<file path="src/rtl/memory_arbiter_if.sv">
// Cache/RAM bus seen by the arbiter; slave = arbiter side, master = caches plus RAM.
interface memory_arbiter_if;
    logic        iREN;
    logic [31:0] iaddr;
    logic [31:0] iload;
    logic        iwait;
    logic        dREN;
    logic        dWEN;
    logic [31:0] daddr;
    logic [31:0] dstore;
    logic [31:0] dload;
    logic        dwait;
    logic        ramREN;
    logic        ramWEN;
    logic [31:0] ramaddr;
    logic [31:0] ramstore;
    logic [31:0] ramload;
    logic [1:0]  ramstate;

    modport slave (
        input  iREN, iaddr, dREN, dWEN, daddr, dstore, ramload, ramstate,
        output iload, iwait, dload, dwait, ramREN, ramWEN, ramaddr, ramstore
    );

    modport master (
        output iREN, iaddr, dREN, dWEN, daddr, dstore, ramload, ramstate,
        input  iload, iwait, dload, dwait, ramREN, ramWEN, ramaddr, ramstore
    );
endinterface

</file>
<file path="src/rtl/memory_arbiter.sv">
// icache/dcache -> single-port RAM arbiter; RAM driven 1 cycle after a request is seen, waits held until ACCESS.
// dcache keeps the grant for 2-word blocks, icache forced in after STARVE_MAX words; MEMARB_STATS_EN adds counters.
module memory_arbiter #(
    parameter int STARVE_MAX = 4
) (
    input  logic              CLK,
    input  logic              nRST,
    memory_arbiter_if.slave   bus
`ifdef MEMARB_STATS_EN
    ,
    output logic [31:0]       stat_dxfers,
    output logic [31:0]       stat_ixfers,
    output logic [31:0]       stat_stalls
`endif
);
    localparam int SW = $clog2(STARVE_MAX + 1);
    localparam logic [SW-1:0] STARVE_LIM = SW'(STARVE_MAX);

    localparam logic [1:0] ARB   = 2'd0;
    localparam logic [1:0] DSERV = 2'd1;
    localparam logic [1:0] ISERV = 2'd2;

    localparam logic [1:0] RAM_ACCESS = 2'd2;

    logic [1:0]    state, state_nxt;
    logic          beat, beat_nxt;
    logic [SW-1:0] starve_cnt, starve_nxt;

    logic dreq, ireq, ram_acc, d_acc, i_acc;

    assign dreq    = bus.dREN | bus.dWEN;
    assign ireq    = bus.iREN;
    assign ram_acc = (bus.ramstate == RAM_ACCESS);
    // A dropped request never completes, even if RAM reports ACCESS that cycle.
    assign d_acc   = (state == DSERV) && dreq && ram_acc;
    assign i_acc   = (state == ISERV) && ireq && ram_acc;

    always_comb begin
        bus.ramREN   = 1'b0;
        bus.ramWEN   = 1'b0;
        bus.ramaddr  = 32'h0;
        bus.ramstore = 32'h0;
        bus.iwait    = 1'b1;
        bus.dwait    = 1'b1;
        bus.iload    = 32'h0;
        bus.dload    = 32'h0;
        case (state)
            DSERV: begin
                bus.ramaddr  = bus.daddr;
                bus.ramstore = bus.dstore;
                bus.ramWEN   = dreq & bus.dWEN;
                bus.ramREN   = dreq & bus.dREN & ~bus.dWEN;
                bus.dwait    = ~d_acc;
                bus.dload    = d_acc ? bus.ramload : 32'h0;
            end
            ISERV: begin
                bus.ramREN  = 1'b1;
                bus.ramaddr = bus.iaddr;
                bus.iwait   = ~i_acc;
                bus.iload   = i_acc ? bus.ramload : 32'h0;
            end
            default: ;
        endcase
    end

    always_comb begin
        state_nxt  = state;
        beat_nxt   = beat;
        starve_nxt = starve_cnt;
        case (state)
            ARB: begin
                if (ireq && starve_cnt == STARVE_LIM) state_nxt = ISERV;
                else if (dreq)                        state_nxt = DSERV;
                else if (ireq)                        state_nxt = ISERV;
            end
            DSERV: begin
                if (!dreq) begin
                    state_nxt = ARB;
                    beat_nxt  = 1'b0;
                end else if (d_acc) begin
                    if (ireq) starve_nxt = (starve_cnt == STARVE_LIM) ? STARVE_LIM : starve_cnt + SW'(1);
                    else      starve_nxt = '0;
                    if (beat) begin
                        beat_nxt  = 1'b0;
                        state_nxt = ARB;
                    end else begin
                        beat_nxt  = 1'b1;
                    end
                end
            end
            ISERV: begin
                if (!ireq) begin
                    state_nxt = ARB;
                end else if (i_acc) begin
                    state_nxt  = ARB;
                    starve_nxt = '0;
                end
            end
            default: state_nxt = ARB;
        endcase
    end

    always_ff @(posedge CLK or negedge nRST) begin
        if (!nRST) begin
            state      <= ARB;
            beat       <= 1'b0;
            starve_cnt <= '0;
        end else begin
            state      <= state_nxt;
            beat       <= beat_nxt;
            starve_cnt <= starve_nxt;
        end
    end

`ifdef MEMARB_STATS_EN
    always_ff @(posedge CLK or negedge nRST) begin
        if (!nRST) begin
            stat_dxfers <= 32'h0;
            stat_ixfers <= 32'h0;
            stat_stalls <= 32'h0;
        end else begin
            if (d_acc) stat_dxfers <= stat_dxfers + 32'h1;
            if (i_acc) stat_ixfers <= stat_ixfers + 32'h1;
            if ((ireq && bus.iwait) || (dreq && bus.dwait)) stat_stalls <= stat_stalls + 32'h1;
        end
    end
`endif
endmodule

</file>
<file path="src/flat_wrapper.sv">
// flat-port wrapper written by rule: the top's interface ports become plain ports
module memory_arbiter_flat 
#(
    parameter int STARVE_MAX = 4
)
  (CLK, nRST, bus_iREN, bus_iaddr, bus_dREN, bus_dWEN, bus_daddr, bus_dstore, bus_ramload, bus_ramstate, bus_iload, bus_iwait, bus_dload, bus_dwait, bus_ramREN, bus_ramWEN, bus_ramaddr, bus_ramstore);
  memory_arbiter_if bus_i ();
  input  logic CLK;
  input  logic nRST;
  input wire logic [$bits(bus_i.iREN)-1:0] bus_iREN;
  input wire logic [$bits(bus_i.iaddr)-1:0] bus_iaddr;
  input wire logic [$bits(bus_i.dREN)-1:0] bus_dREN;
  input wire logic [$bits(bus_i.dWEN)-1:0] bus_dWEN;
  input wire logic [$bits(bus_i.daddr)-1:0] bus_daddr;
  input wire logic [$bits(bus_i.dstore)-1:0] bus_dstore;
  input wire logic [$bits(bus_i.ramload)-1:0] bus_ramload;
  input wire logic [$bits(bus_i.ramstate)-1:0] bus_ramstate;
  output wire logic [$bits(bus_i.iload)-1:0] bus_iload;
  output wire logic [$bits(bus_i.iwait)-1:0] bus_iwait;
  output wire logic [$bits(bus_i.dload)-1:0] bus_dload;
  output wire logic [$bits(bus_i.dwait)-1:0] bus_dwait;
  output wire logic [$bits(bus_i.ramREN)-1:0] bus_ramREN;
  output wire logic [$bits(bus_i.ramWEN)-1:0] bus_ramWEN;
  output wire logic [$bits(bus_i.ramaddr)-1:0] bus_ramaddr;
  output wire logic [$bits(bus_i.ramstore)-1:0] bus_ramstore;
  assign bus_i.iREN = bus_iREN;
  assign bus_i.iaddr = bus_iaddr;
  assign bus_i.dREN = bus_dREN;
  assign bus_i.dWEN = bus_dWEN;
  assign bus_i.daddr = bus_daddr;
  assign bus_i.dstore = bus_dstore;
  assign bus_i.ramload = bus_ramload;
  assign bus_i.ramstate = bus_ramstate;
  assign bus_iload = bus_i.iload;
  assign bus_iwait = bus_i.iwait;
  assign bus_dload = bus_i.dload;
  assign bus_dwait = bus_i.dwait;
  assign bus_ramREN = bus_i.ramREN;
  assign bus_ramWEN = bus_i.ramWEN;
  assign bus_ramaddr = bus_i.ramaddr;
  assign bus_ramstore = bus_i.ramstore;
  memory_arbiter #(.STARVE_MAX(STARVE_MAX)) u_core (.CLK(CLK), .nRST(nRST), .bus(bus_i));
endmodule
</file>
<file path="config.mk">
export PLATFORM = ihp-sg13g2
export DESIGN_NAME = memory_arbiter_flat
export DESIGN_NICKNAME = d
export VERILOG_FILES = /design/src/rtl/memory_arbiter_if.sv /design/src/rtl/memory_arbiter.sv /design/src/flat_wrapper.sv
export SDC_FILE = /design/constraint.sdc
export NUM_CORES = 1
export LEC_CHECK = 0
export BUFFER_PORTS_ARGS = -buffer_cell sg13g2_buf_4
export CAP_MARGIN = 10
export CORE_AREA = 20 20 106 109
export CTS_CLUSTER_DIAMETER = 80
export CTS_CLUSTER_SIZE = 8
export DETAILED_ROUTE_END_ITERATION = 8
export DIE_AREA = 0 0 126 129
export PLACE_DENSITY = 0.86
export SYNTH_ARGS = -nofsm -noshare
export SYNTH_HDL_FRONTEND = slang
export SYNTH_SLANG_ARGS = --single-unit
</file>
<file path="constraint.sdc">
create_clock -name CLK -period 2.5 [get_ports CLK]
set_clock_uncertainty 0.2 [all_clocks]
set_input_delay 0.375 -clock CLK [delete_from_list [all_inputs] [get_ports CLK]]
set_output_delay 0.375 -clock CLK [all_outputs]
set_load 0.03 [all_outputs]
</file>
Word level (Yosys, flattened, before mapping)
Cells that the tools add are included.
{"block": "word_totals", "reg_bits": 6, "input_bits": 135, "output_inout_bits": 132}
{"block": "classes", "addsub": 1, "eq_ne": 13, "muxes": 29, "bitwise_logic": 7, "n_reduce_logical": 10}
{"cell": "32-bit two-way mux", "n": 5}
{"cell": "32-bit case mux with 2 select lines", "n": 1}
{"cell": "3-bit two-way mux", "n": 6}
{"cell": "2-bit two-way mux", "n": 8}
{"cell": "1-bit two-way mux", "n": 6}
{"cell": "2-bit by 1-bit != test with 1-bit output (second input constant)", "n": 3}
{"cell": "3-bit by 2-bit != test with 1-bit output (second input constant)", "n": 2}
{"cell": "2-bit case mux with 3 select lines", "n": 1}
{"cell": "3-bit case mux with 2 select lines", "n": 1}
{"cell": "1-bit logical AND", "n": 5}
{"cell": "5-bit AND reduction", "n": 1}
{"cell": "2-bit equality test (second input constant)", "n": 2}
{"cell": "2-bit != test (second input constant)", "n": 2}
{"cell": "4-bit by 2-bit != test with 1-bit output (second input constant)", "n": 1}
{"cell": "4-bit AND reduction", "n": 1}
{"cell": "3-bit by 1-bit adder with 3-bit output (second input constant)", "n": 1}
{"cell": "1-bit bitwise AND", "n": 3}
{"cell": "3-bit equality test (second input constant)", "n": 1}
{"cell": "3-bit != test (second input constant)", "n": 1}
{"cell": "1-bit NOT", "n": 3}
{"cell": "2-bit by 1-bit equality test with 1-bit output (second input constant)", "n": 1}
{"cell": "2-bit zero test", "n": 1}
{"cell": "1-bit case mux with 2 select lines", "n": 1}
{"cell": "2-bit AND reduction", "n": 1}
{"cell": "2 further kinds", "n": 2}

Logic depth before layout (Yosys ltp)
{"block": "logic_depth", "word_depth": 6, "depth_mapped": 6, "depth_no_buf": 5}

Worst setup path before layout
No wires, ideal clock.
{"block": "synth_timing", "kind": "in2out", "start": "in bus_ramstate[1]", "end": "out bus_iload[22]", "t_arrival_ns": 1.040, "setup_slack_ns": 0.885, "path_stages": 5, "path_buffers": 2, "path_cell_list": "nor2b_1 > and3_1 > buf_1 > buf_2 > and2_1"}
{"block": "synth_between", "elab_chain_cells": 4}
{"item": "start, declared", "line_no": "flat_wrapper.sv:17", "source": "input wire logic [$bits(bus_i.ramstate)-1:0] bus_ramstate;"}
{"item": "2-bit equality test", "line_no": "memory_arbiter.sv:33", "source": "assign ram_acc = (bus.ramstate == RAM_ACCESS);"}
{"item": "1-bit logical AND", "line_no": "memory_arbiter.sv:36", "source": "assign i_acc = (state == ISERV) && ireq && ram_acc;"}
{"item": "32-bit two-way mux", "line_no": "memory_arbiter.sv:60", "source": "bus.iload = i_acc ? bus.ramload : 32'h0;"}
{"item": "32-bit two-way mux", "line_no": "memory_arbiter.sv:47", "source": "case (state)"}
{"item": "end, declared", "line_no": "flat_wrapper.sv:18", "source": "output wire logic [$bits(bus_i.iload)-1:0] bus_iload;"}
No other way between the ends.

Worst setup path in the final report
{"block": "layout_timing", "start": "in bus_ramstate[1]", "end": "out bus_iload[9]"}
The elaborated chain is that of the path after synthesis.

==> results.md <==
- The average cell area after synthesis is 9.83 sq um.
- The total clock sinks is 6.
- The insertion delay to the later sink of the worst-skew pair is 0.16 ns.
- In the global route stage, Metal4 resource usage came out at 0.00180.
- Clock tree synthesis inserted a total of 3 buffers.
- Across the run, the number of max-cap violations was 0.
- For this configuration, the core starts out at a cell density of 0.315.
- Setup repair after global routing left no endpoint under its margin.
- The number of synthesized register bits is 6.
- In the layout the commonest cells are buf_4 (269), and2_1 (97), inv_1 (34).
- The Metal4 wire length is 445 microns.
- Setup slack on the critical path of the routed design comes to 0.505 ns.
- The number of global-route vias before repair was 2520.
- The area added between synthesis and finish is 176%.
- The detailed-route via count is 2479.
- The average detailed-routed wire length per instance is 31.1 microns.
- The final weighted congestion of routability-driven global placement is 0.673.
- Row generation in the floorplan step produced 22 rows.
- The first routing iteration left 141 violations.
- The cell at the root of the clock tree is buf_4.
- Input and output buffers added on the ports amount to 266.
- The clock input transition at the sequential cells of the worst setup and hold paths is 0.03 ns.
- OpenSTA, run right after detailed placement, puts the worst setup slack at 0.533 ns.
- The number of post-CTS setup repair buffers is 0.
- Counting along the longest clock path gives a buffer depth of 2.
- The post-synthesis sequential area ratio is 0.131.
- The global routing's busiest layer is Metal2.
- The total grt overflow is 0.
- The cell count after synthesis is 228.
- The run finished with clean final reports.
- The final routed DRC violation total is 0.
- Once detail routing completed, the nets flagged for antenna violations numbered 0.
- In the post-synthesis netlist, the biggest area contributors are and2_1 (39%), a22oi_1 (16%), dfrbpq_1 (13%), inv_1 (8.3%), buf_1 (4.5%).
- Headroom to the max-slew limit came out at 0.897.
- The classification of the worst setup path is input pin to output port.
- The endpoint required time on the critical path is 1.92 ns.
- The cell area after synthesis is 0.00224 sq mm.
- The signal on the critical path passes through buf_4 -> nor2b_1 -> and3_1 -> buf_2 -> buf_1 -> and2_1 -> buf_4.
- The type of element capturing the critical path is an output port.
- The most common cell after layout, fill and taps aside is buf_4.
- In the final design database the tool counted 640 nets.
- The achievable frequency is 501 MHz.
- The repair_antennas step left the layout with diodes totalling 0.
- In this run the number of H-tree levels came out at 1.
- The count of yosys warnings during synthesis is 1.
- The chip height is 129 microns.
- The quantity of gates resized following cts is 0.
- In the final layout, the share of cells above drive strength 1 is 0.541.
- The max-fanout violation count is 0.
- The Metal3 layer wire length in the routed design is 7140 microns.
- The critical path contains buffers and inverters numbering 4 combined.
- At the pin with the least slew margin, the transition time is 0.258 ns.
- In this design, the stage delay of the slowest critical-path cell is 0.23 ns.
- In the global route stage, Metal2 resource usage came out at 0.322.
- The maximum number of pins on one net before global-route repair is 9.
- The ratio of total power to cell area is 306 mW/mm^2.
- Across the placement rows, the number of tap cells is 0.
- The area of the core is 0.00711 sq mm.
- After detailed routing, the number of vias per cell comes to 4.93.
- The routed design has 15700 microns of wire.
- The cell repeated most along the worst path is buf_4.
- The number of hold buffers added after cts is 0.
- TritonCTS built the clock tree.
- The highest fanout seen on the critical path is 8.
- The library cell with the largest summed area after synthesis is and2_1.
- The reported leakage power is 146 nW.
- The master of the slowest instance on the critical path is and3_1.
- The number of nets in the synthesized netlist is 363.
- STA classifies the critical path startpoint as an input pin.
- The die is 126 microns wide.
- IR analysis of the VDD net gives a maximum drop of 6190 uV.
- The total count of hold-check failures in the final report is 0.
- The final setup violation count is 0.
- The critical path's top delay family is simple AND/OR/NAND/NOR gates.
- The count of cell types in the netlist is 22.
- The path class of the lowest-slack min-delay path is register to register.
- The initial antenna violation count is 0.
- The post-route clock period utilization is 0.798.
- For this run, global-route usage on Metal3 was measured as 0.204.
- The die covers 0.0163 sq mm.
- For the worst setup path, the data arrival time is 1.42 ns.
- The first-pass GRT wire length is 21600 microns.
- In the global route stage, overall resource usage came out at 0.128.
- The number of iterations in the first detailed-routing pass is 4.
- During I/O placement, the number of pins put on the boundary was 267.
- The max-slew violation count is 0.
- The final-layout setup total negative slack is 0 ns.
- The shortest clock period the worst path allows after layout is 1.99 ns.
- In the final routing, the length of wire on Metal2 measures 8070 microns.
- The detailed placer's ending HPWL is 14800 microns.
- The share of synthesized area in the top cell type comes to 0.393.
[cell families (layout without fill, tap and decap cells)]
logic type,after synthesis,after routing,share of synthesized area
and+or+nand+nor,128,128,0.526
buffers and inverters,52,327,0.144
DFF,6,6,0.131
AOI/OAI and AO/OA,42,42,0.199
[worst min-delay path: cells and delay by family, from the launching register on]
family / cells / cell delay (ns)
DFF: 1 / 0.20
and+or+nand+nor: 1 / 0.05
AOI/OAI and AO/OA: 1 / 0.04
[area by class of cell]
class / count / area (sq um)
Inverter: 34 / 185
Clock buffer: 3 / 43.5
Timing Repair Buffer: 290 / 4040
Sequential cell: 6 / 294
Fill cell: 258 / 922
Multi-Input combinational cell: 170 / 1620
[worst paths after layout]
| path | startpoint | to | slack [ns] | depth (start not counted) |
|---|---|---|---|---|
| setup / recovery | bus_ramstate[1] | bus_iload[9] | 0.51 | 7 |
| hold / removal | u_core.beat$_DFFE_PN0P_ | u_core.beat$_DFFE_PN0P_ | 0.12 | 2 |
| setup reg to reg | u_core.state[1]$_DFFE_PN0P_ | u_core.starve_cnt[0]$_DFFE_PN0P_ | 1.08 | 5 |
| hold reg to reg | u_core.beat$_DFFE_PN0P_ | u_core.beat$_DFFE_PN0P_ | 0.12 | 2 |
| max in group asynchronous | nRST | u_core.state[0]$_DFFE_PN0P_ | 1.86 | 1 |
| min in group asynchronous | nRST | u_core.starve_cnt[1]$_DFFE_PN0P_ | 0.22 | 1 |
[Yosys cell counts, drive strengths merged]
library cell,number
nand3,2
and2,97
buf,18
and3,1
nor2b,4
nand2,4
or4,2
a221oi,1
nor3,2
inv,34
nand2b,9
or2,1
a22oi,33
nor4,1
a21oi,1
nor2,4
nand4,1
dfrbpq,6
o21ai,7
[registers in the layout, summed over array words and instances, names as in the netlist]
signal / cells
u_core.beat: 1
u_core.state: 2
u_core.starve_cnt: 3
[routing by layer]
metal,part of all wire,up-vias
Metal5,0,-
Metal4,0.028,0
Metal2,0.52,1116
Metal3,0.46,77
Metal1,-,1286
[metrics by stage]
step / area (sq um) / total power, mW / util / instances / hold slack, ns
6_report: 6180 / 1.89 / 0.870 / 503 / 0.125
5_1_grt: 6180 / 1.99 / 0.870 / 503 / 0.141
4_1_cts: 6180 / 1.90 / 0.870 / 503 / 0.126
3_5_place_dp: 6140 / 1.83 / 0.864 / 500 / 0.120
3_3_place_gp: 6140 / 1.79 / 0.864 / 500 / 0.101
2_1_floorplan: 2240 / 1.05 / - / 228 / 0.0840
[power by group]
part | internal [mW] | switching [mW]
combinational | 0.715 | 0.888
sequential | 0.189 | 0.0337
clock | 0.0437 | 0.0224
total | 0.947 | 0.945
(Power assumes the default switching activity.)
